--- src/rtl/ftdi_fifo_burst_wr.sv ---
// Buffered burst writer for an FT245-style async FIFO: bytes are queued internally
// and drained one per write cycle while TXE# allows, with parameterised bus timing.
module ftdi_fifo_burst_wr #(
    parameter int DATA_W     = 8,
    parameter int DEPTH_LOG2 = 4,
    parameter int SETUP_CYC  = 1,
    parameter int STROBE_CYC = 2,
    parameter int HOLD_CYC   = 1,
    parameter int GAP_CYC    = 3
) (
    input  logic                  clk,
    input  logic                  rst,
    input  logic                  iWR_EN_n,
    input  logic [DATA_W-1:0]     iWR_DATA,
    output logic                  oFULL_n,
    output logic                  oEMPTY_n,
    output logic [DEPTH_LOG2:0]   oLEVEL,
    output logic                  oOVF,
    output logic                  oRUN_WR_n,
    output logic                  oDONE_WR_n,
    input  logic                  iFIFO_TXE_n,
    output logic                  oFIFO_WR,
    output logic [DATA_W-1:0]     oFIFO_DATA,
    output logic                  oFIFO_OE
);

    localparam int DEPTH = 2 ** DEPTH_LOG2;
    localparam logic [DEPTH_LOG2:0] FULL_LVL = {1'b1, {DEPTH_LOG2{1'b0}}};

    // Counter reload values: a state with N cycles loads N-1 and exits at zero.
    localparam logic [7:0] SETUP_LD  = 8'(SETUP_CYC - 1);
    localparam logic [7:0] STROBE_LD = 8'(STROBE_CYC - 1);
    localparam logic [7:0] HOLD_LD   = 8'(HOLD_CYC - 1);
    localparam logic [7:0] GAP_LD    = 8'(GAP_CYC - 1);

    typedef enum logic [2:0] {
        IDLE,
        SETUP,
        STROBE,
        HOLD,
        GAP
    } state_t;

    logic [DATA_W-1:0]     mem [DEPTH];
    logic [DEPTH_LOG2-1:0] wr_ptr;
    logic [DEPTH_LOG2-1:0] rd_ptr;
    logic [DEPTH_LOG2:0]   count;
    logic                  txe_meta;
    logic                  txe_s;
    state_t                state;
    logic [7:0]            cnt;
    logic                  pop;
    logic                  push;

    // A pop frees a slot in the same cycle, so a full buffer still accepts a push then.
    assign pop  = (state == IDLE) && (count != '0) && !txe_s;
    assign push = !iWR_EN_n && ((count != FULL_LVL) || pop);

    assign oFULL_n  = (count != FULL_LVL);
    assign oEMPTY_n = (count != '0);
    assign oLEVEL   = count;

    always_ff @(posedge clk or posedge rst) begin
        if (rst) begin
            txe_meta <= 1'b1;
            txe_s    <= 1'b1;
        end else begin
            txe_meta <= iFIFO_TXE_n;
            txe_s    <= txe_meta;
        end
    end

    always_ff @(posedge clk or posedge rst) begin
        if (rst) begin
            wr_ptr <= '0;
            rd_ptr <= '0;
            count  <= '0;
            oOVF   <= 1'b0;
        end else begin
            if (push) wr_ptr <= wr_ptr + 1'b1;
            if (pop)  rd_ptr <= rd_ptr + 1'b1;
            case ({push, pop})
                2'b10:   count <= count + 1'b1;
                2'b01:   count <= count - 1'b1;
                default: count <= count;
            endcase
            if (!iWR_EN_n && !push) oOVF <= 1'b1;
        end
    end

    always_ff @(posedge clk) begin
        if (push) mem[wr_ptr] <= iWR_DATA;
    end

    always_ff @(posedge clk or posedge rst) begin
        if (rst) begin
            state      <= IDLE;
            cnt        <= 8'd0;
            oRUN_WR_n  <= 1'b1;
            oDONE_WR_n <= 1'b1;
            oFIFO_WR   <= 1'b0;
            oFIFO_DATA <= '0;
            oFIFO_OE   <= 1'b0;
        end else begin
            oDONE_WR_n <= 1'b1;
            case (state)
                IDLE: begin
                    if (pop) begin
                        state      <= SETUP;
                        cnt        <= SETUP_LD;
                        oFIFO_DATA <= mem[rd_ptr];
                        oFIFO_OE   <= 1'b1;
                        oRUN_WR_n  <= 1'b0;
                    end
                end
                SETUP: begin
                    if (cnt == 8'd0) begin
                        state    <= STROBE;
                        cnt      <= STROBE_LD;
                        oFIFO_WR <= 1'b1;
                    end else begin
                        cnt <= cnt - 8'd1;
                    end
                end
                STROBE: begin
                    if (cnt == 8'd0) begin
                        state      <= HOLD;
                        cnt        <= HOLD_LD;
                        oFIFO_WR   <= 1'b0;
                        oDONE_WR_n <= 1'b0;
                    end else begin
                        cnt <= cnt - 8'd1;
                    end
                end
                HOLD: begin
                    if (cnt == 8'd0) begin
                        state    <= GAP;
                        cnt      <= GAP_LD;
                        oFIFO_OE <= 1'b0;
                    end else begin
                        cnt <= cnt - 8'd1;
                    end
                end
                GAP: begin
                    // TXE# is looked at again only once back in IDLE.
                    if (cnt == 8'd0) begin
                        state     <= IDLE;
                        oRUN_WR_n <= 1'b1;
                    end else begin
                        cnt <= cnt - 8'd1;
                    end
                end
                default: begin
                    state     <= IDLE;
                    oRUN_WR_n <= 1'b1;
                    oFIFO_WR  <= 1'b0;
                    oFIFO_OE  <= 1'b0;
                end
            endcase
        end
    end

endmodule

--- config.mk ---
export PLATFORM = ihp-sg13g2
export DESIGN_NAME = ftdi_fifo_burst_wr
export DESIGN_NICKNAME = d
export VERILOG_FILES = /design/src/rtl/ftdi_fifo_burst_wr.sv
export SDC_FILE = /design/constraint.sdc
export NUM_CORES = 1
export LEC_CHECK = 0
export ABC_AREA = 1
export ABC_CLOCK_PERIOD_IN_PS = 1100
export BUFFER_PORTS_ARGS = -buffer_cell sg13g2_buf_1
export CORE_MARGIN = 30
export CORE_UTILIZATION = 52
export DETAILED_ROUTE_END_ITERATION = 8
export GPL_TIMING_DRIVEN = 1
export PLACE_DENSITY_LB_ADDON = 0.15
export SYNTH_ARGS = -nofsm -noshare
export SYNTH_HDL_FRONTEND = slang
export SYNTH_SLANG_ARGS = --single-unit
--- constraint.sdc ---
create_clock -name clk -period 1.1 [get_ports clk]
set_input_delay 0 -clock clk [delete_from_list [all_inputs] [get_ports clk]]
set_output_delay 0 -clock clk [all_outputs]
set_load 0.005 [all_outputs]
--- ihp-sg13g2_excerpts/config.mk ---
# Some lines of ihp-sg13g2/config.mk
# The design's config.mk overrides what is set with ?=.
export DONT_USE_CELLS += \
sg13g2_lgcp_1 \
sg13g2_sighold \
sg13g2_slgcp_1 \
sg13g2_dfrbp_2
export IO_PLACER_V ?= Metal2
export IO_PLACER_H ?= Metal3
export MIN_ROUTING_LAYER    ?= Metal2
export MAX_ROUTING_LAYER    ?= Metal5
--- ihp-sg13g2_excerpts/tech.lef ---
# Some lines of ihp-sg13g2/lef/sg13g2_tech.lef
LAYER Metal2
  TYPE ROUTING ;
  DIRECTION VERTICAL ;
  PITCH 0.48 ;
  WIDTH 0.20 ;
END Metal2
LAYER Metal3
  TYPE ROUTING ;
  DIRECTION HORIZONTAL ;
  PITCH 0.42 ;
  WIDTH 0.20 ;
END Metal3
LAYER Metal4
  TYPE ROUTING ;
  DIRECTION VERTICAL ;
  PITCH 0.48 ;
  WIDTH 0.20 ;
END Metal4
LAYER Metal5
  TYPE ROUTING ;
  DIRECTION HORIZONTAL ;
  PITCH 0.42 ;
  WIDTH 0.20 ;
END Metal5
# Some lines of ihp-sg13g2/lef/sg13g2_stdcell.lef
SITE CoreSite
  CLASS CORE ;
  SIZE 0.48 BY 3.78 ;
END CoreSite
--- ihp-sg13g2_excerpts/setRC.tcl ---
# Some lines of ihp-sg13g2/setRC.tcl
# kohm/um and pF/um, for estimates until the routed wires are extracted.
set_layer_rc -layer Metal2 -resistance 2.53519E-03 -capacitance 1.69121E-04
set_layer_rc -layer Metal3 -resistance 1.54329E-03 -capacitance 1.82832E-04
set_layer_rc -layer Metal4 -resistance 6.31424E-04 -capacitance 1.66454E-04
set_layer_rc -layer Metal5 -resistance 6.84051E-04 -capacitance 8.57431E-05
set_wire_rc -signal -resistance 2.07259E-03 -capacitance 1.73072E-04
set_wire_rc -clock -resistance 2.48603E-03 -capacitance 1.44812E-04
--- ihp-sg13g2_excerpts/cells.lib ---
/* Excerpt of the cell library that the flow read, with its values unchanged. Cells: for some kinds
   of gate, the type with the most instances after synthesis (run 1). It also covers part of the
   worst setup path after synthesis (run 1). Some of that path's arcs have their delay table, with
   only the index points near the path's slews and loads. Where several tables fit an arc's edges,
   the slowest sets its delay; tables that set no delay on this path are left out. Other cells,
   attributes and tables are omitted. */
/* ihp-sg13g2/lib/sg13g2_stdcell_typ_1p20V_25C.lib */
library (sg13g2_stdcell_typ_1p20V_25C) {
  delay_model : table_lookup;
  capacitive_load_unit (1,pf);
  leakage_power_unit : "1pW";
  time_unit : "1ns";
  voltage_unit : "1V";
  nom_temperature : 25;
  nom_voltage : 1.2;
  operating_conditions (sg13g2_stdcell_typ_1p20V_25C) {
    process : 1;
    temperature : 25;
    voltage : 1.2;
  }
  lu_table_template (TIMING_DELAY_7x7ds1) {
    variable_1 : input_net_transition;
    variable_2 : total_output_net_capacitance;
  }
  cell (sg13g2_buf_4) {
    area : 14.5152;
    pin (X) {
      direction : "output";
      function : "A";
      timing () {
        related_pin : "A";
        timing_sense : positive_unate;
        timing_type : combinational;
        cell_rise (TIMING_DELAY_7x7ds1) {
          index_1 ("0.0186, 0.0966");
          index_2 ("0.001, 0.0936");
          values ( \
            "0.0708627, 0.146472", \
            "0.112562, 0.189354" \
          );
        }
      }
    }
    pin (A) {
      direction : "input";
      capacitance : 0.00370215;
    }
  }
  cell (sg13g2_dfrbpq_1) {
    area : 48.9888;
    cell_leakage_power : 510.516;
    pin (Q) {
      direction : "output";
      function : "IQ";
    }
    pin (CLK) {
      direction : "input";
      capacitance : 0.00276968;
    }
    pin (D) {
      direction : "input";
      capacitance : 0.00141962;
    }
    pin (RESET_B) {
      direction : "input";
      capacitance : 0.00508666;
    }
    ff (IQ,IQN) {
      clear : "RESET_B'";
      clocked_on : "CLK";
      next_state : "D";
    }
  }
  cell (sg13g2_nand2_1) {
    area : 7.2576;
    cell_leakage_power : 81.2456;
    pin (Y) {
      direction : "output";
      function : "!(A*B)";
    }
    pin (A) {
      direction : "input";
      capacitance : 0.00288593;
    }
    pin (B) {
      direction : "input";
      capacitance : 0.00297812;
    }
  }
  cell (sg13g2_nand3_1) {
    area : 9.072;
    pin (Y) {
      direction : "output";
      function : "!(A*B*C)";
      timing () {
        related_pin : "A";
        timing_sense : negative_unate;
        timing_type : combinational;
        cell_rise (TIMING_DELAY_7x7ds1) {
          index_1 ("0.0186, 0.0966");
          index_2 ("0.001, 0.0234");
          values ( \
            "0.0256186, 0.0893872", \
            "0.0492942, 0.132368" \
          );
        }
      }
    }
    pin (A) {
      direction : "input";
      capacitance : 0.00287977;
    }
    pin (B) {
      direction : "input";
      capacitance : 0.00300949;
    }
    pin (C) {
      direction : "input";
      capacitance : 0.00297917;
    }
  }
  cell (sg13g2_nor2_1) {
    area : 7.2576;
    pin (Y) {
      direction : "output";
      function : "!(A+B)";
      timing () {
        related_pin : "A";
        timing_sense : negative_unate;
        timing_type : combinational;
        cell_rise (TIMING_DELAY_7x7ds1) {
          index_1 ("0.0186, 0.0966");
          index_2 ("0.001, 0.0234");
          values ( \
            "0.0419479, 0.172917", \
            "0.0656106, 0.20404" \
          );
        }
      }
    }
    pin (A) {
      direction : "input";
      capacitance : 0.00304068;
    }
    pin (B) {
      direction : "input";
      capacitance : 0.00291906;
    }
  }
  cell (sg13g2_o21ai_1) {
    area : 9.072;
    cell_leakage_power : 126.64;
    pin (Y) {
      direction : "output";
      function : "!((A1+A2)*B1)";
      timing () {
        related_pin : "B1";
        timing_sense : negative_unate;
        timing_type : combinational;
        when : "(!A1 * A2)";
        cell_rise (TIMING_DELAY_7x7ds1) {
          index_1 ("0.0186, 0.0966");
          index_2 ("0.001, 0.0234");
          values ( \
            "0.0262113, 0.103863", \
            "0.049992, 0.147256" \
          );
        }
      }
    }
    pin (A1) {
      direction : "input";
      capacitance : 0.00337155;
    }
    pin (A2) {
      direction : "input";
      capacitance : 0.0033406;
    }
    pin (B1) {
      direction : "input";
      capacitance : 0.00320963;
    }
  }
}
**After elaboration in Yosys (flattened, before gate mapping)**

Memories as Yosys holds them, arrays and structs flattened. A register that Yosys moved wholly into a read port is not among the register bits.
Cells that the tools add are included.

- Bits in registers: 31
- Bits in writable memories: 128
- Input port bits: 12
- Word-level logic and storage cells: 80
- Memories: 1

Memories:

| memory | words | bits a word | read ports | clocked after memory_dff | write ports | RTL line | text |
|---|---|---|---|---|---|---|---|
| mem | 16 | 8 | 1 | 1 | 1 | 44 | `logic [DATA_W-1:0] mem [DEPTH];` |

- $add $sub $neg: 5
- Equal/unequal tests: 13
- Mux-type cells: 24
- Bitwise logic cells: 3
- Reduce and logical (&&, ||, !) cells: 22

Operators with widths:

| cell | count |
|---|---|
| 8-bit two-way mux | 5 |
| 8-bit case mux with 5 select lines | 1 |
| 3-bit two-way mux | 5 |
| 3-bit case mux with 5 select lines | 1 |
| 2-bit != test, second input constant | 6 |
| 3-bit AND reduction | 4 |
| 5-bit case mux with 2 select lines | 1 |
| 5-bit nonzero test | 2 |
| 1-bit case mux with 3 select lines | 3 |
| 3-bit OR reduction | 3 |
| 4-bit by 1-bit adder with 4-bit output, second input constant | 2 |
| 8-bit zero test | 1 |
| 1-bit two-way mux | 8 |
| 8-bit by 1-bit subtractor with 8-bit output, second input constant | 1 |
| 3-bit by 2-bit == test with 1-bit output, second input constant | 2 |
| 5-bit by 1-bit adder with 5-bit output, second input constant | 1 |
| 5-bit != test, second input constant | 1 |
| 5-bit AND reduction | 1 |
| 5-bit by 1-bit subtractor with 5-bit output, second input constant | 1 |
| 1-bit logical AND | 4 |
| 3-bit by 1-bit == test with 1-bit output, second input constant | 1 |
| 3-bit == test, second input constant | 1 |
| 1-bit zero test | 3 |
| 3-bit zero test | 1 |
| other kinds (6) | 8 |

**Logic depth before layout (Yosys ltp)**

Gate-level depths: netlist (run 1).

- Word-level depth: 7
- Gate-level depth with buffers: 13

**Worst setup path after synthesis (run 1)**

OpenSTA, ideal clock, no wires.

- Path type: flip-flop to flip-flop
- Start: reg count[0] (netlist: oLEVEL[0])
- End: mem mem[10][7]
- Setup time: 128 ps
- Arrival: 1093 ps
- Data required time: 972 ps
- Setup slack: -122 ps
- Stages on the path, launching flop included: 12
- Buffers on the path: 3
- Period minus slack after synthesis: 1222 ps
- Cells stage by stage: dfrbpq_1 -> nor2_1 -> nand3_1 -> or2_2 -> nand2_2 -> inv_1 -> buf_8 -> nand3_1 -> buf_4 -> buf_4 -> nand2_1 -> o21ai_1

RTL lines:

| what | RTL line | text |
|---|---|---|
| from (decl) | 47 | `logic [DEPTH_LOG2:0] count;` |
| from (signal assigned) | 83 | `2'b10: count <= count + 1'b1;` |
| from (signal assigned) | 84 | `2'b01: count <= count - 1'b1;` |
| from (signal assigned) | 85 | `default: count <= count;` |
| 5-bit != test | -- |  |
| via oFULL_n | 15 | `output logic oFULL_n,` |
| 1-bit logical OR | 57 | `assign push = !iWR_EN_n && ((count != FULL_LVL) \|\| pop);` |
| 1-bit logical AND | 57 |  |
| 1-bit two-way mux | 92 | `if (push) mem[wr_ptr] <= iWR_DATA;` |
| 1-bit two-way mux (implied by the code) | 92 |  |
| to (decl) | 44 |  |

The timed path passes the listed nets, and every way through them passes these cells.

**Worst setup path in the final report (run 1)**

- Start: reg count[0] (netlist: oLEVEL[0])
- End: reg oOVF

- Longest elaborated chain between the ends: 7

RTL lines:

| what | RTL line | text |
|---|---|---|
| 5-bit nonzero test | 56 | `assign pop = (state == IDLE) && (count != '0) && !txe_s;` |
| 1-bit logical AND (2 in a row) | 56 |  |
| 1-bit logical OR (*) | 57 |  |
| 1-bit logical AND (*) | 57 |  |
| 1-bit zero test (*) | 87 | `if (!iWR_EN_n && !push) oOVF <= 1'b1;` |
| 1-bit logical AND (*) | 87 |  |
| to (signal assigned) | 78 | `oOVF <= 1'b0;` |
| to (signal assigned) | 87 |  |
| to (decl) | 18 | `output logic oOVF,` |

Mark *: on every way between the ends. The rest lies on a longest branch, timed or not.
A chain may end at the register's enable or synchronous reset.

**Use of the excerpt's cells after synthesis (run 1)**

Cells by type:

| cell type | count | area (um^2) |
|---|---|---|
| o21ai_1 | 176 | 1596.7 |
| dfrbpq_1 | 167 | 8181.1 |
| nand2_1 | 157 | 1139.4 |
| nand3_1 | 60 | 544.3 |
| nor2_1 | 39 | 283.0 |
| buf_4 | 21 | 304.8 |
| types not in the excerpt (21) | 245 | 2265.5 |
| all cells | 865 | 14314.9 |

**Worst setup path after synthesis (run 1), arc by arc**

OpenSTA, ideal clock, no wires.

- Path type: flip-flop to flip-flop
- Clock arrival at the launching flip-flop: 0.0000 ns

Arcs:

| cell type | pins | edges | input transition (ns) | load (pF) | arc delay (ns) |
|---|---|---|---|---|---|
| dfrbpq_1 | CLK to Q | rise to fall | 0.0000 | 0.0223 | 0.1975 |
| nor2_1 | A to Y | fall to rise | 0.0757 | 0.0058 | 0.0887 |
| nand3_1 | A to Y | rise to fall | 0.0717 | 0.0075 | 0.1029 |
| or2_2 | A to X | fall to fall | 0.0925 | 0.0086 | 0.1628 |
| nand2_2 | A to Y | fall to rise | 0.0418 | 0.0195 | 0.0556 |
| inv_1 | A to Y | rise to fall | 0.0529 | 0.0141 | 0.0658 |
| buf_8 | A to X | fall to fall | 0.0545 | 0.0290 | 0.0901 |
| nand3_1 | A to Y | fall to rise | 0.0276 | 0.0039 | 0.0368 |
| buf_4 | A to X | rise to rise | 0.0447 | 0.0214 | 0.1016 |
| buf_4 | A to X | rise to rise | 0.0395 | 0.0341 | 0.1091 |
| nand2_1 | A to Y | rise to fall | 0.0512 | 0.0031 | 0.0493 |
| o21ai_1 | B1 to Y | fall to rise | 0.0365 | 0.0014 | 0.0332 |

- Arrival: 1.0934 ns
- Data required time: 0.9717 ns
- Setup slack: -0.1218 ns

==> results of run 1 <==
layout by cell type, fill, tap and decap left out, types with 7 or more instances in the layout:
cell	count
a21oi_1	26
dfrbpq_2	8
nand2_1	143
buf_8	81
tiehi	128
o21ai_1	176
dlygate4sd3_1	10
xnor2_1	13
nor2_2	12
buf_1	158
nand2_2	26
nand3_1	60
a22oi_1	18
buf_16	21
nand2b_1	34
a21o_1	7
buf_2	37
dfrbpq_1	159
a221oi_1	12
buf_4	21
nor2_1	31
inv_1	51
a21oi_2	9
worst max-delay path by stage:
stage | end | cells after the start | slack, ps
2_1_floorplan | mem[7][7] | 10 | -110
3_3_place_gp | oFIFO_DATA[4] | 8 | -190
3_5_place_dp | oFIFO_DATA[5] | 8 | -190
4_1_cts | mem[12][3] | 11 | -180
5_1_grt | oOVF | 13 | -340
6_report | oOVF | 13 | -230
area by class of cell:
| type | instances | area, um^2 |
|---|---|---|
| clock inverter | 7 | 38.1 |
| timing repair buffer | 276 | 3290 |
| inverter | 53 | 319 |
| tie | 128 | 929 |
| clock buffer | 52 | 1530 |
| sequential | 167 | 8200 |
| fill | 1173 | 7280 |
| multi-input combinational | 584 | 5340 |
report_power, final:
group          total [W]  switching (W)  internal [W]
Clock            0.00637        0.00201       0.00436
Combinational    0.00885        0.00472       0.00413
Sequential        0.0127       0.000932        0.0118
timing repair:
action / CTS / global route
hold buffers: 10 / 0
resized for setup: 78 / 43
setup buffers: 38 / 22
endpoints found under the hold margin: 22 / 0
setup endpoints to repair: 159 / 163
pin swaps: 33 / 16
Yosys cell counts, types with 2 or more instances:
library cell / instances
nand2_1: 157
a21oi_1: 35
nor2_2: 4
buf_1: 32
nor3_1: 7
buf_2: 4
a21o_1: 7
nand2_2: 12
a22oi_1: 18
nor2b_1: 4
dfrbpq_1: 167
nor3_2: 2
buf_4: 21
nand3_1: 60
buf_8: 3
a221oi_1: 12
nand2b_1: 34
nor2_1: 39
xnor2_1: 13
inv_1: 52
o21ai_1: 176
stage by stage:
stage	instances	setup slack [ps]	cell area, um^2	total power [W]
3_3_place_gp	1139	-192	16700	0.0197
3_5_place_dp	1139	-192	16700	0.0199
6_report	1267	-227	19600	0.0279
2_1_floorplan	992	-110	15400	0.0169
4_1_cts	1245	-180	19300	0.0275
5_1_grt	1267	-337	19600	0.0292
state kept, by name, summed over array words and instances (netlist names), 3 cells and up:
signal and count:
oFIFO_DATA 8, wr_ptr 4, cnt 8, state 3, oLEVEL 5, rd_ptr 4
mem 128
metal layers:
metal / vias to the layer above / part of all wire [%] / global-route usage, %
Metal1: 3714 / - / -
Metal2: 3196 / 52 / 19.4
Metal3: 228 / 43 / 12.5
Metal4: 6 / 5.6 / 0.529
Metal5: - / 0.20 / 0
cells by family after synthesis:
group / after synthesis / synth area share (%)
AND/OR/NAND/NOR: 322 / 18.3
AO/OA/AOI/OAI: 248 / 16.6
flip-flops: 167 / 57.2
buffers and inverters: 113 / 6.53
XOR/XNOR: 14 / 1.42
other: 1 / 0.0507
worst max-delay path: cells and delay by family, from the launching register on:
kind / cells / cell delay (ps)
compound gates: 1 / 80
simple gates: 3 / 340
buf+inv: 9 / 570
flops: 1 / 180
==> flow_summary.toml, run 1 <==
[status]
status = "finished with violations"
violations = "fanout limit, setup timing"

[synth]
synth_cell_types = 27
yosysTopAreaCellShare_pct = 57.2
yosysTopAreaCell = "dfrbpq_1"
synth_cells = 865
syn-cell-area_um2 = 14300
synth_area_leaders = "dfrbpq_1 57%, o21ai_1 11%, nand2_1 8.0%"
syn_avg_cell_area_um2 = 16.5
ys.flop_type = "dfrbpq_1"
seq_area_frac_synth_pct = 57.2
synth_warnings = 1
synth_seq_cells = 167

[floorplanning]
core.rowCount = 43
die_w_um = 226
die_area_um2 = 51000
start_util_pct = 53.2
die_y_um = 226
pin_count = 32
taps = 0
core_area_um2 = 26900

[power]
ir_drop_uv = 55600
power.density_nw_per_um2 = 1420
power.leakage_nw = 617

[worst_setup_path]
crit_fanout = 2
cp-end-kind = "flip-flop"
path_cells = "nor2_2 -> nand3_1 -> or2_2 -> buf_1 -> buf_1 -> buf_1 -> buf_1 -> buf_1 -> buf_1 -> buf_1 -> buf_1 -> buf_1 -> o21ai_1"
rr_worst_depth = 13
critPathSlowestCell = "dfrbpq_2"
cp-startpoint = "oLEVEL[0]"
r2r_end = "oOVF"
startpoint_type = "flip-flop"
r2r-start = "oLEVEL[0]"
critical_path_required_ps = 1330
worstPathArrival_ps = 1560
r2r_setup_slack_ps = -230
crit_type = "reg -> reg"
slowest_delay_ps = 180
crit_top_cell = "buf_1"

[global_routing]
grt_usage_pct = 7.93
overflow = 0
antenna_found_initial = 0
grt_pass1_wl_um = 47100
grt_max_degree = 17
grt_pass1_vias = 7058

[timing]
finalMaxSlewViolations = 0
tightest_slew_ps = 252
fin_setup_tns_ps = -22260
hold_violations = 0
post-route-min-period_ps = 1330
rsz0062_at_grt = "true"
fin_worst_skew_ps = 5.07
whs_ps = 104
period_share_pct = 121
clock.fmax_ghz = 0.753
finalSetupViolations = 160
maxSlewHeadroom_pct = 90.0
worst_slack_ps = -227
drv_fanout = 1

[clock_network]
numCtsBuffers = 49
cts_sinks = 167
cts_max_level = 5
root_buffer = "buf_8"
ctsLongestPathBuffers = 3
clk_pin_slew_ps = 30
clk_latency_ps = 370
cts_tree = "done"

[layout]
drive_above_1_share_pct = 18.3
nets = 1271
antenna_cells = 0
final_core_util_pct = 73.0
syn_to_final_growth_pct = 37.2

[routing]
wl_metal3_um = 13300
ant_nets = 0
drc = 0
wl_metal4_um = 1750
vias_per_cell = 5.64
vias = 7144
drt_iter0_markers = 391
metal2Wirelength_um = 16100
drtPass1Iterations = 4
routedWlPerCell_um = 24.6
drt_wl_total_um = 31200

[min_path]
worstHoldStart = "iFIFO_TXE_n"
holdPathEnd = "txe_meta"
whs_path_depth = 3
hp-class = "in -> reg"

[job]
timing.max_cap.violations = 0

[placement]
io_buffers = 31
post-dp-hpwl_um = 22000
gp_congestion = 0.501
(Power assumes the default switching activity.)
==> run 2, diff against run 1 <==
==> constraint.sdc (replaced) <==
create_clock -name clk -period 1.1 [get_ports clk]
set_input_delay 0.165 -clock clk [delete_from_list [all_inputs] [get_ports clk]]
set_output_delay 0.165 -clock clk [all_outputs]
set_load 0.005 [all_outputs]
==> run 2 against run 1 <==
The flow still finishes with violations (fanout limit, setup timing). Via count is 2.4% higher. Clock-buffer cell count unchanged. Clock power is essentially flat. Clock skew grew 4.2 ps. Critical endpoint is now wr_ptr[0]. Sequential cell count stayed put. Global-route usage rose by 0.13 points. Sequential share of layout area fell by 1.4 points. Largest cell class unchanged. Critical path depth is 1 lower.
==> flow_summary.toml, run 2 (synthesized netlist as in run 1, its figures left out) <==
[layout]
layout_common_cells = "176 x o21ai_1, 160 x dfrbpq_1, 134 x buf_1"
top_regs = "mem x128, cnt x8, oFIFO_DATA x8"
nets = 1264
final_common_cell = "o21ai_1"
largest_register_ff_count = 128
drive_above_1_share_pct = 25.7
top_register = "mem"
antenna_cells = 0
syn_to_final_growth_pct = 41.9
finalNonFillerCells = 1260
final_core_util_pct = 75.4

[worst_setup_path]
crit_type = "reg -> reg"
critPathSlowestCell = "dfrbpq_1"
cp-startpoint = "oLEVEL[2]"
cp_num_cells = 12
critical_path_required_ps = 1350
r2r-start = "oLEVEL[2]"
crit_top_cell = "buf_1"
crit_family = "buffers and inverters"
cp-end-kind = "flip-flop"
path_cells = "nor2_2 -> nand3_1 -> or2_2 -> nand2_2 -> buf_1 -> buf_1 -> buf_1 -> buf_1 -> buf_1 -> buf_1 -> buf_2 -> xnor2_1"
slowest_delay_ps = 180
crit_fanout = 4
critPathBufInv = 7
worstPathArrival_ps = 1620
startpoint_type = "flip-flop"
rr_worst_depth = 12

[clock_network]
cts_sinks = 167
clk_pin_slew_ps = 30
root_buffer = "buf_8"
numCtsBuffers = 49
ctsLongestPathBuffers = 3
cts_tree = "done"
cts_max_level = 5
clk_latency_ps = 370

[global_routing]
grt_pass1_vias = 7112
grt_usage_pct = 8.06
grt_max_degree = 17
antenna_found_initial = 0
grt_pass1_wl_um = 48100
overflow = 0

[min_path]
worstHoldStart = "iWR_DATA[2]"
whs_path_depth = 3
hp-class = "in -> reg"

[timing]
hold_violations = 0
fin_setup_tns_ps = -24700
period_share_pct = 124
finalMaxSlewViolations = 0
finalSetupViolations = 163
worst_slack_ps = -269
rsz0062_at_grt = "true"
tightest_slew_ps = 257
clock.fmax_ghz = 0.731
maxSlewHeadroom_pct = 89.8
fin_worst_skew_ps = 9.26
post-route-min-period_ps = 1370
drv_fanout = 1

[power]
power.density_nw_per_um2 = 1410
cellInternalPower_w = 0.0206
p_clk_share_pct = 22.4
power.leakage_nw = 600
power_frac_seq_pct = 44.8
p_comb_share_pct = 32.8
p_switching_w = 0.00797
ir_drop_uv = 25300
p_sw_share_pct = 27.9

[routing]
drt_iter0_markers = 408
ant_nets = 0
vias_per_cell = 5.80
vias = 7313
routedWlPerCell_um = 25.8
drt_wl_total_um = 32400
drtPass1Iterations = 5
drc = 0

[floorplanning]
core.rowCount = 43
core_area_um2 = 26900
taps = 0
die_y_um = 226
die_w_um = 226
pin_count = 32
die_area_um2 = 51000
start_util_pct = 53.2

[status]
status = "finished with violations"
violations = "fanout limit, setup timing"

[placement]
gp_congestion = 0.501
dp_slack_ps = -216
dpl.cell_count = 1145
post-dp-hpwl_um = 21600
io_buffers = 31

[job]
timing.max_cap.violations = 0
-- run 2: cell count changes in the layout (fill, tap and decap cells not counted), moves of 5 or more --
cell / previous run / this run
buf_8: 81 / 92
dlygate4sd3_1: 10 / 5
a21oi_2: 9 / 21
a21oi_1: 26 / 14
buf_16: 21 / 29
buf_1: 158 / 134
nand2_1: 143 / 89
nand2_2: 26 / 80
-- run 2: routing by layer --
metal / global-route usage [%] / wire length, um / vias to the layer above
Metal4: 0.111 / 1500 / 0
Metal5: 0 / 0 / -
Metal1: - / - / 3703
Metal3: 12.6 / 13800 / 220
Metal2: 20.4 / 17100 / 3390
-- run 2: final timing paths --
| check | slack [ps] | end |
|---|---|---|
| min in group asynchronous | 60 | txe_meta |
| max | -270 | wr_ptr[0] |
| min reg2reg | 190 | txe_s |
| max in group asynchronous | 700 | cnt[1] |
| max reg2reg | -270 | wr_ptr[0] |
| min | 30 | mem[15][2] |
-- run 2: power groups by stage --
stage                     registers [W]  logic, W  clock network, W
after floorplan                  0.0124   0.00446                 0
after global placement           0.0126   0.00700                 0
after detailed placement         0.0127   0.00711                 0
after CTS                        0.0127   0.00835           0.00643
after global routing             0.0129    0.0102           0.00674
final                            0.0128   0.00935           0.00640
-- run 2: per-stage QoR --
step	total power, W	area (um^2)	hold slack (ps)
2_1_floorplan	0.0169	15400	184
3_3_place_gp	0.0196	16700	191
3_5_place_dp	0.0198	16700	191
4_1_cts	0.0275	19600	12.5
5_1_grt	0.0299	20300	23.3
6_report	0.0285	20300	29.9
-- run 2: worst reg2reg max path, delay by kind of cell (launching register included) --
kind          cells  stage delay, ps
xor+xnor          1              70
flops             1             180
buf+inv           7             550
simple gates      4             450
-- run 2: final cells by class --
cell class / count / area (um^2)
sequential: 167 / 8190
fill: 1083 / 6610
multi-input combinational: 584 / 5620
timing repair buffer: 269 / 3680
clock buffer: 52 / 1530
tie: 128 / 929
inverter: 53 / 323
clock inverter: 7 / 38.1
-- run 2: repair_timing --
action                                  in CTS  in global routing
gates resized for setup                    161                 95
pin swaps                                   34                 42
hold buffers                                 5                  0
endpoints found under the setup margin     159                164
hold endpoints to repair                     5                  0
setup buffers                               41                 29
==> run 3, diff against run 2 <==
- CTS_BUF_LIST: default -> sg13g2_buf_4
==> run 3 against run 2 <==
The flow still finishes with violations (fanout limit, setup timing). Register-to-register slack gained 20 ps. Final cell count shrank 0.16%. Sequential share of layout area grew 1.5 points. Critical endpoint is now mem[13][0].
==> flow_summary.toml, run 3 (synthesized netlist as in run 1, its figures left out) <==
[floorplanning]
die_w_um = 226
taps = 0
start_util_pct = 53.2
pin_count = 32
core.rowCount = 43
die_area_um2 = 51000
die_y_um = 226
core_area_um2 = 26900

[routing]
vias = 7129
drt_wl_total_um = 31400
drt_iter0_markers = 438
ant_nets = 0
routedWlPerCell_um = 24.9
drc = 0
drtPass1Iterations = 4
vias_per_cell = 5.67

[clock_network]
cts_max_level = 5
cts_tree = "done"
root_buffer = "buf_4"
clk_latency_ps = 410
clk_pin_slew_ps = 40
ctsLongestPathBuffers = 3
cts_sinks = 167
numCtsBuffers = 49

[placement]
io_buffers = 31
gp_congestion = 0.501
dpl.cell_count = 1145
post-dp-hpwl_um = 21600
dp_slack_ps = -216

[worst_setup_path]
critPathSlowestCell = "dfrbpq_2"
crit_top_cell = "nand2_2"
startpoint_type = "flip-flop"
crit_type = "reg -> reg"
slowest_delay_ps = 190
critPathBufInv = 3
r2r_setup_slack_ps = -250
crit_fanout = 7
worstPathArrival_ps = 1610
crit_family = "simple AND/OR/NAND/NOR gates"
path_cells = "nor2_2 -> nand2_2 -> nor2b_2 -> or2_2 -> nand2_2 -> buf_1 -> nor3_2 -> buf_8 -> nand2_2 -> buf_4 -> o21ai_1"
critical_path_required_ps = 1360
cp-end-kind = "flip-flop"

[timing]
hold_violations = 0
rsz0062_at_grt = "true"
finalMaxSlewViolations = 0
period_share_pct = 123
post-route-min-period_ps = 1350
tightest_slew_ps = 289
clock.fmax_ghz = 0.740
drv_fanout = 1
finalSetupViolations = 163
worst_slack_ps = -251
fin_worst_skew_ps = 18.1
maxSlewHeadroom_pct = 88.5

[global_routing]
grt_max_degree = 17
antenna_found_initial = 0
grt_pass1_vias = 7101
grt_usage_pct = 7.94
grt_pass1_wl_um = 47100
overflow = 0

[layout]
finalNonFillerCells = 1258
top_register = "mem"
syn_to_final_growth_pct = 36.8
largest_register_ff_count = 128
top_regs = "mem x128, cnt x8, oFIFO_DATA x8"
nets = 1262
layout_common_cells = "176 x o21ai_1, 159 x dfrbpq_1, 132 x buf_1"
final-seq-area_um2 = 8200
multi_input_area_um2 = 5600
drive_above_1_share_pct = 25.0
n_fill_cell = 1199
final_common_cell = "o21ai_1"
antenna_cells = 0
final_core_util_pct = 72.7

[power]
power.density_nw_per_um2 = 1290
ir_drop_uv = 20200
power.leakage_nw = 608

[status]
status = "finished with violations"
violations = "fanout limit, setup timing"

[min_path]
hp-class = "in -> reg"

[job]
timing.max_cap.violations = 0
-- run 3: cell types whose count changed in the layout (fill, tap and decap cells not counted), sizes merged --
cell         previous run  this run
dlygate4sd3             5         6
buf                   316       310
inv                    60        63
-- run 3: layout make-up --
cell class	instances	share of cell area, %
flip-flops and latches	167	41.9
multi-input cells	584	28.6
repair buffers	267	19.3
tie cells	128	4.75
clock buffers	49	3.63
inverters	53	1.63
clock inverters	10	0.278
-- run 3: worst paths after layout --
path / start / cells past startpoint / endpoint
hold / removal: iWR_DATA[1] / 3 / mem[14][1]
hold reg to reg: txe_meta / 0 / txe_s
max in group asynchronous: rst / 3 / rd_ptr[0]
setup reg to reg: state[0] / 11 / mem[13][0]
setup / recovery: state[0] / 11 / mem[13][0]
min in group asynchronous: rst / 2 / txe_s
-- run 3: what timing repair did --
item | 4_1_cts | 5_1_grt
setup endpoints to repair | 158 | 164
hold buffers | 6 | 0
pin swaps | 41 | 27
resized for setup | 157 | 92
setup buffers | 34 | 20
hold endpoints to repair | 6 | 0
-- run 3: metal layers --
layer	part of all wire [%]	wire (um)	track usage (%)
Metal5	0	0	0
Metal4	4.5	1420	0.231
Metal3	43	13500	12.4
Metal2	53	16500	19.9
-- run 3: per-stage QoR --
stage,area (um^2),hold slack (ps),total power [W],setup TNS [ps]
6_report,19600,17.6,0.0252,-26790
5_1_grt,19600,5.09,0.0266,-42680
4_1_cts,18800,3.28,0.0243,-16010
3_5_place_dp,16700,191,0.0198,-15950
3_3_place_gp,16700,191,0.0196,-13330
2_1_floorplan,15400,184,0.0169,-9810
-- run 3: worst reg2reg max path: stages, from the launching register on --
cell and delay [ps]:
dfrbpq_2 190, nor2_2 70, nand2_2 60, nor2b_2 50, or2_2 100, nand2_2 120
buf_1 110, nor3_2 110, buf_8 110, nand2_2 90, buf_4 120, o21ai_1 90
-- run 3: power breakdown --
group	switching, W	internal [W]	total [W]
registers	0.00101	0.0117	0.0128
clock network	0.00158	0.00166	0.00323
logic	0.00477	0.00447	0.00923
total	0.00735	0.0179	0.0252
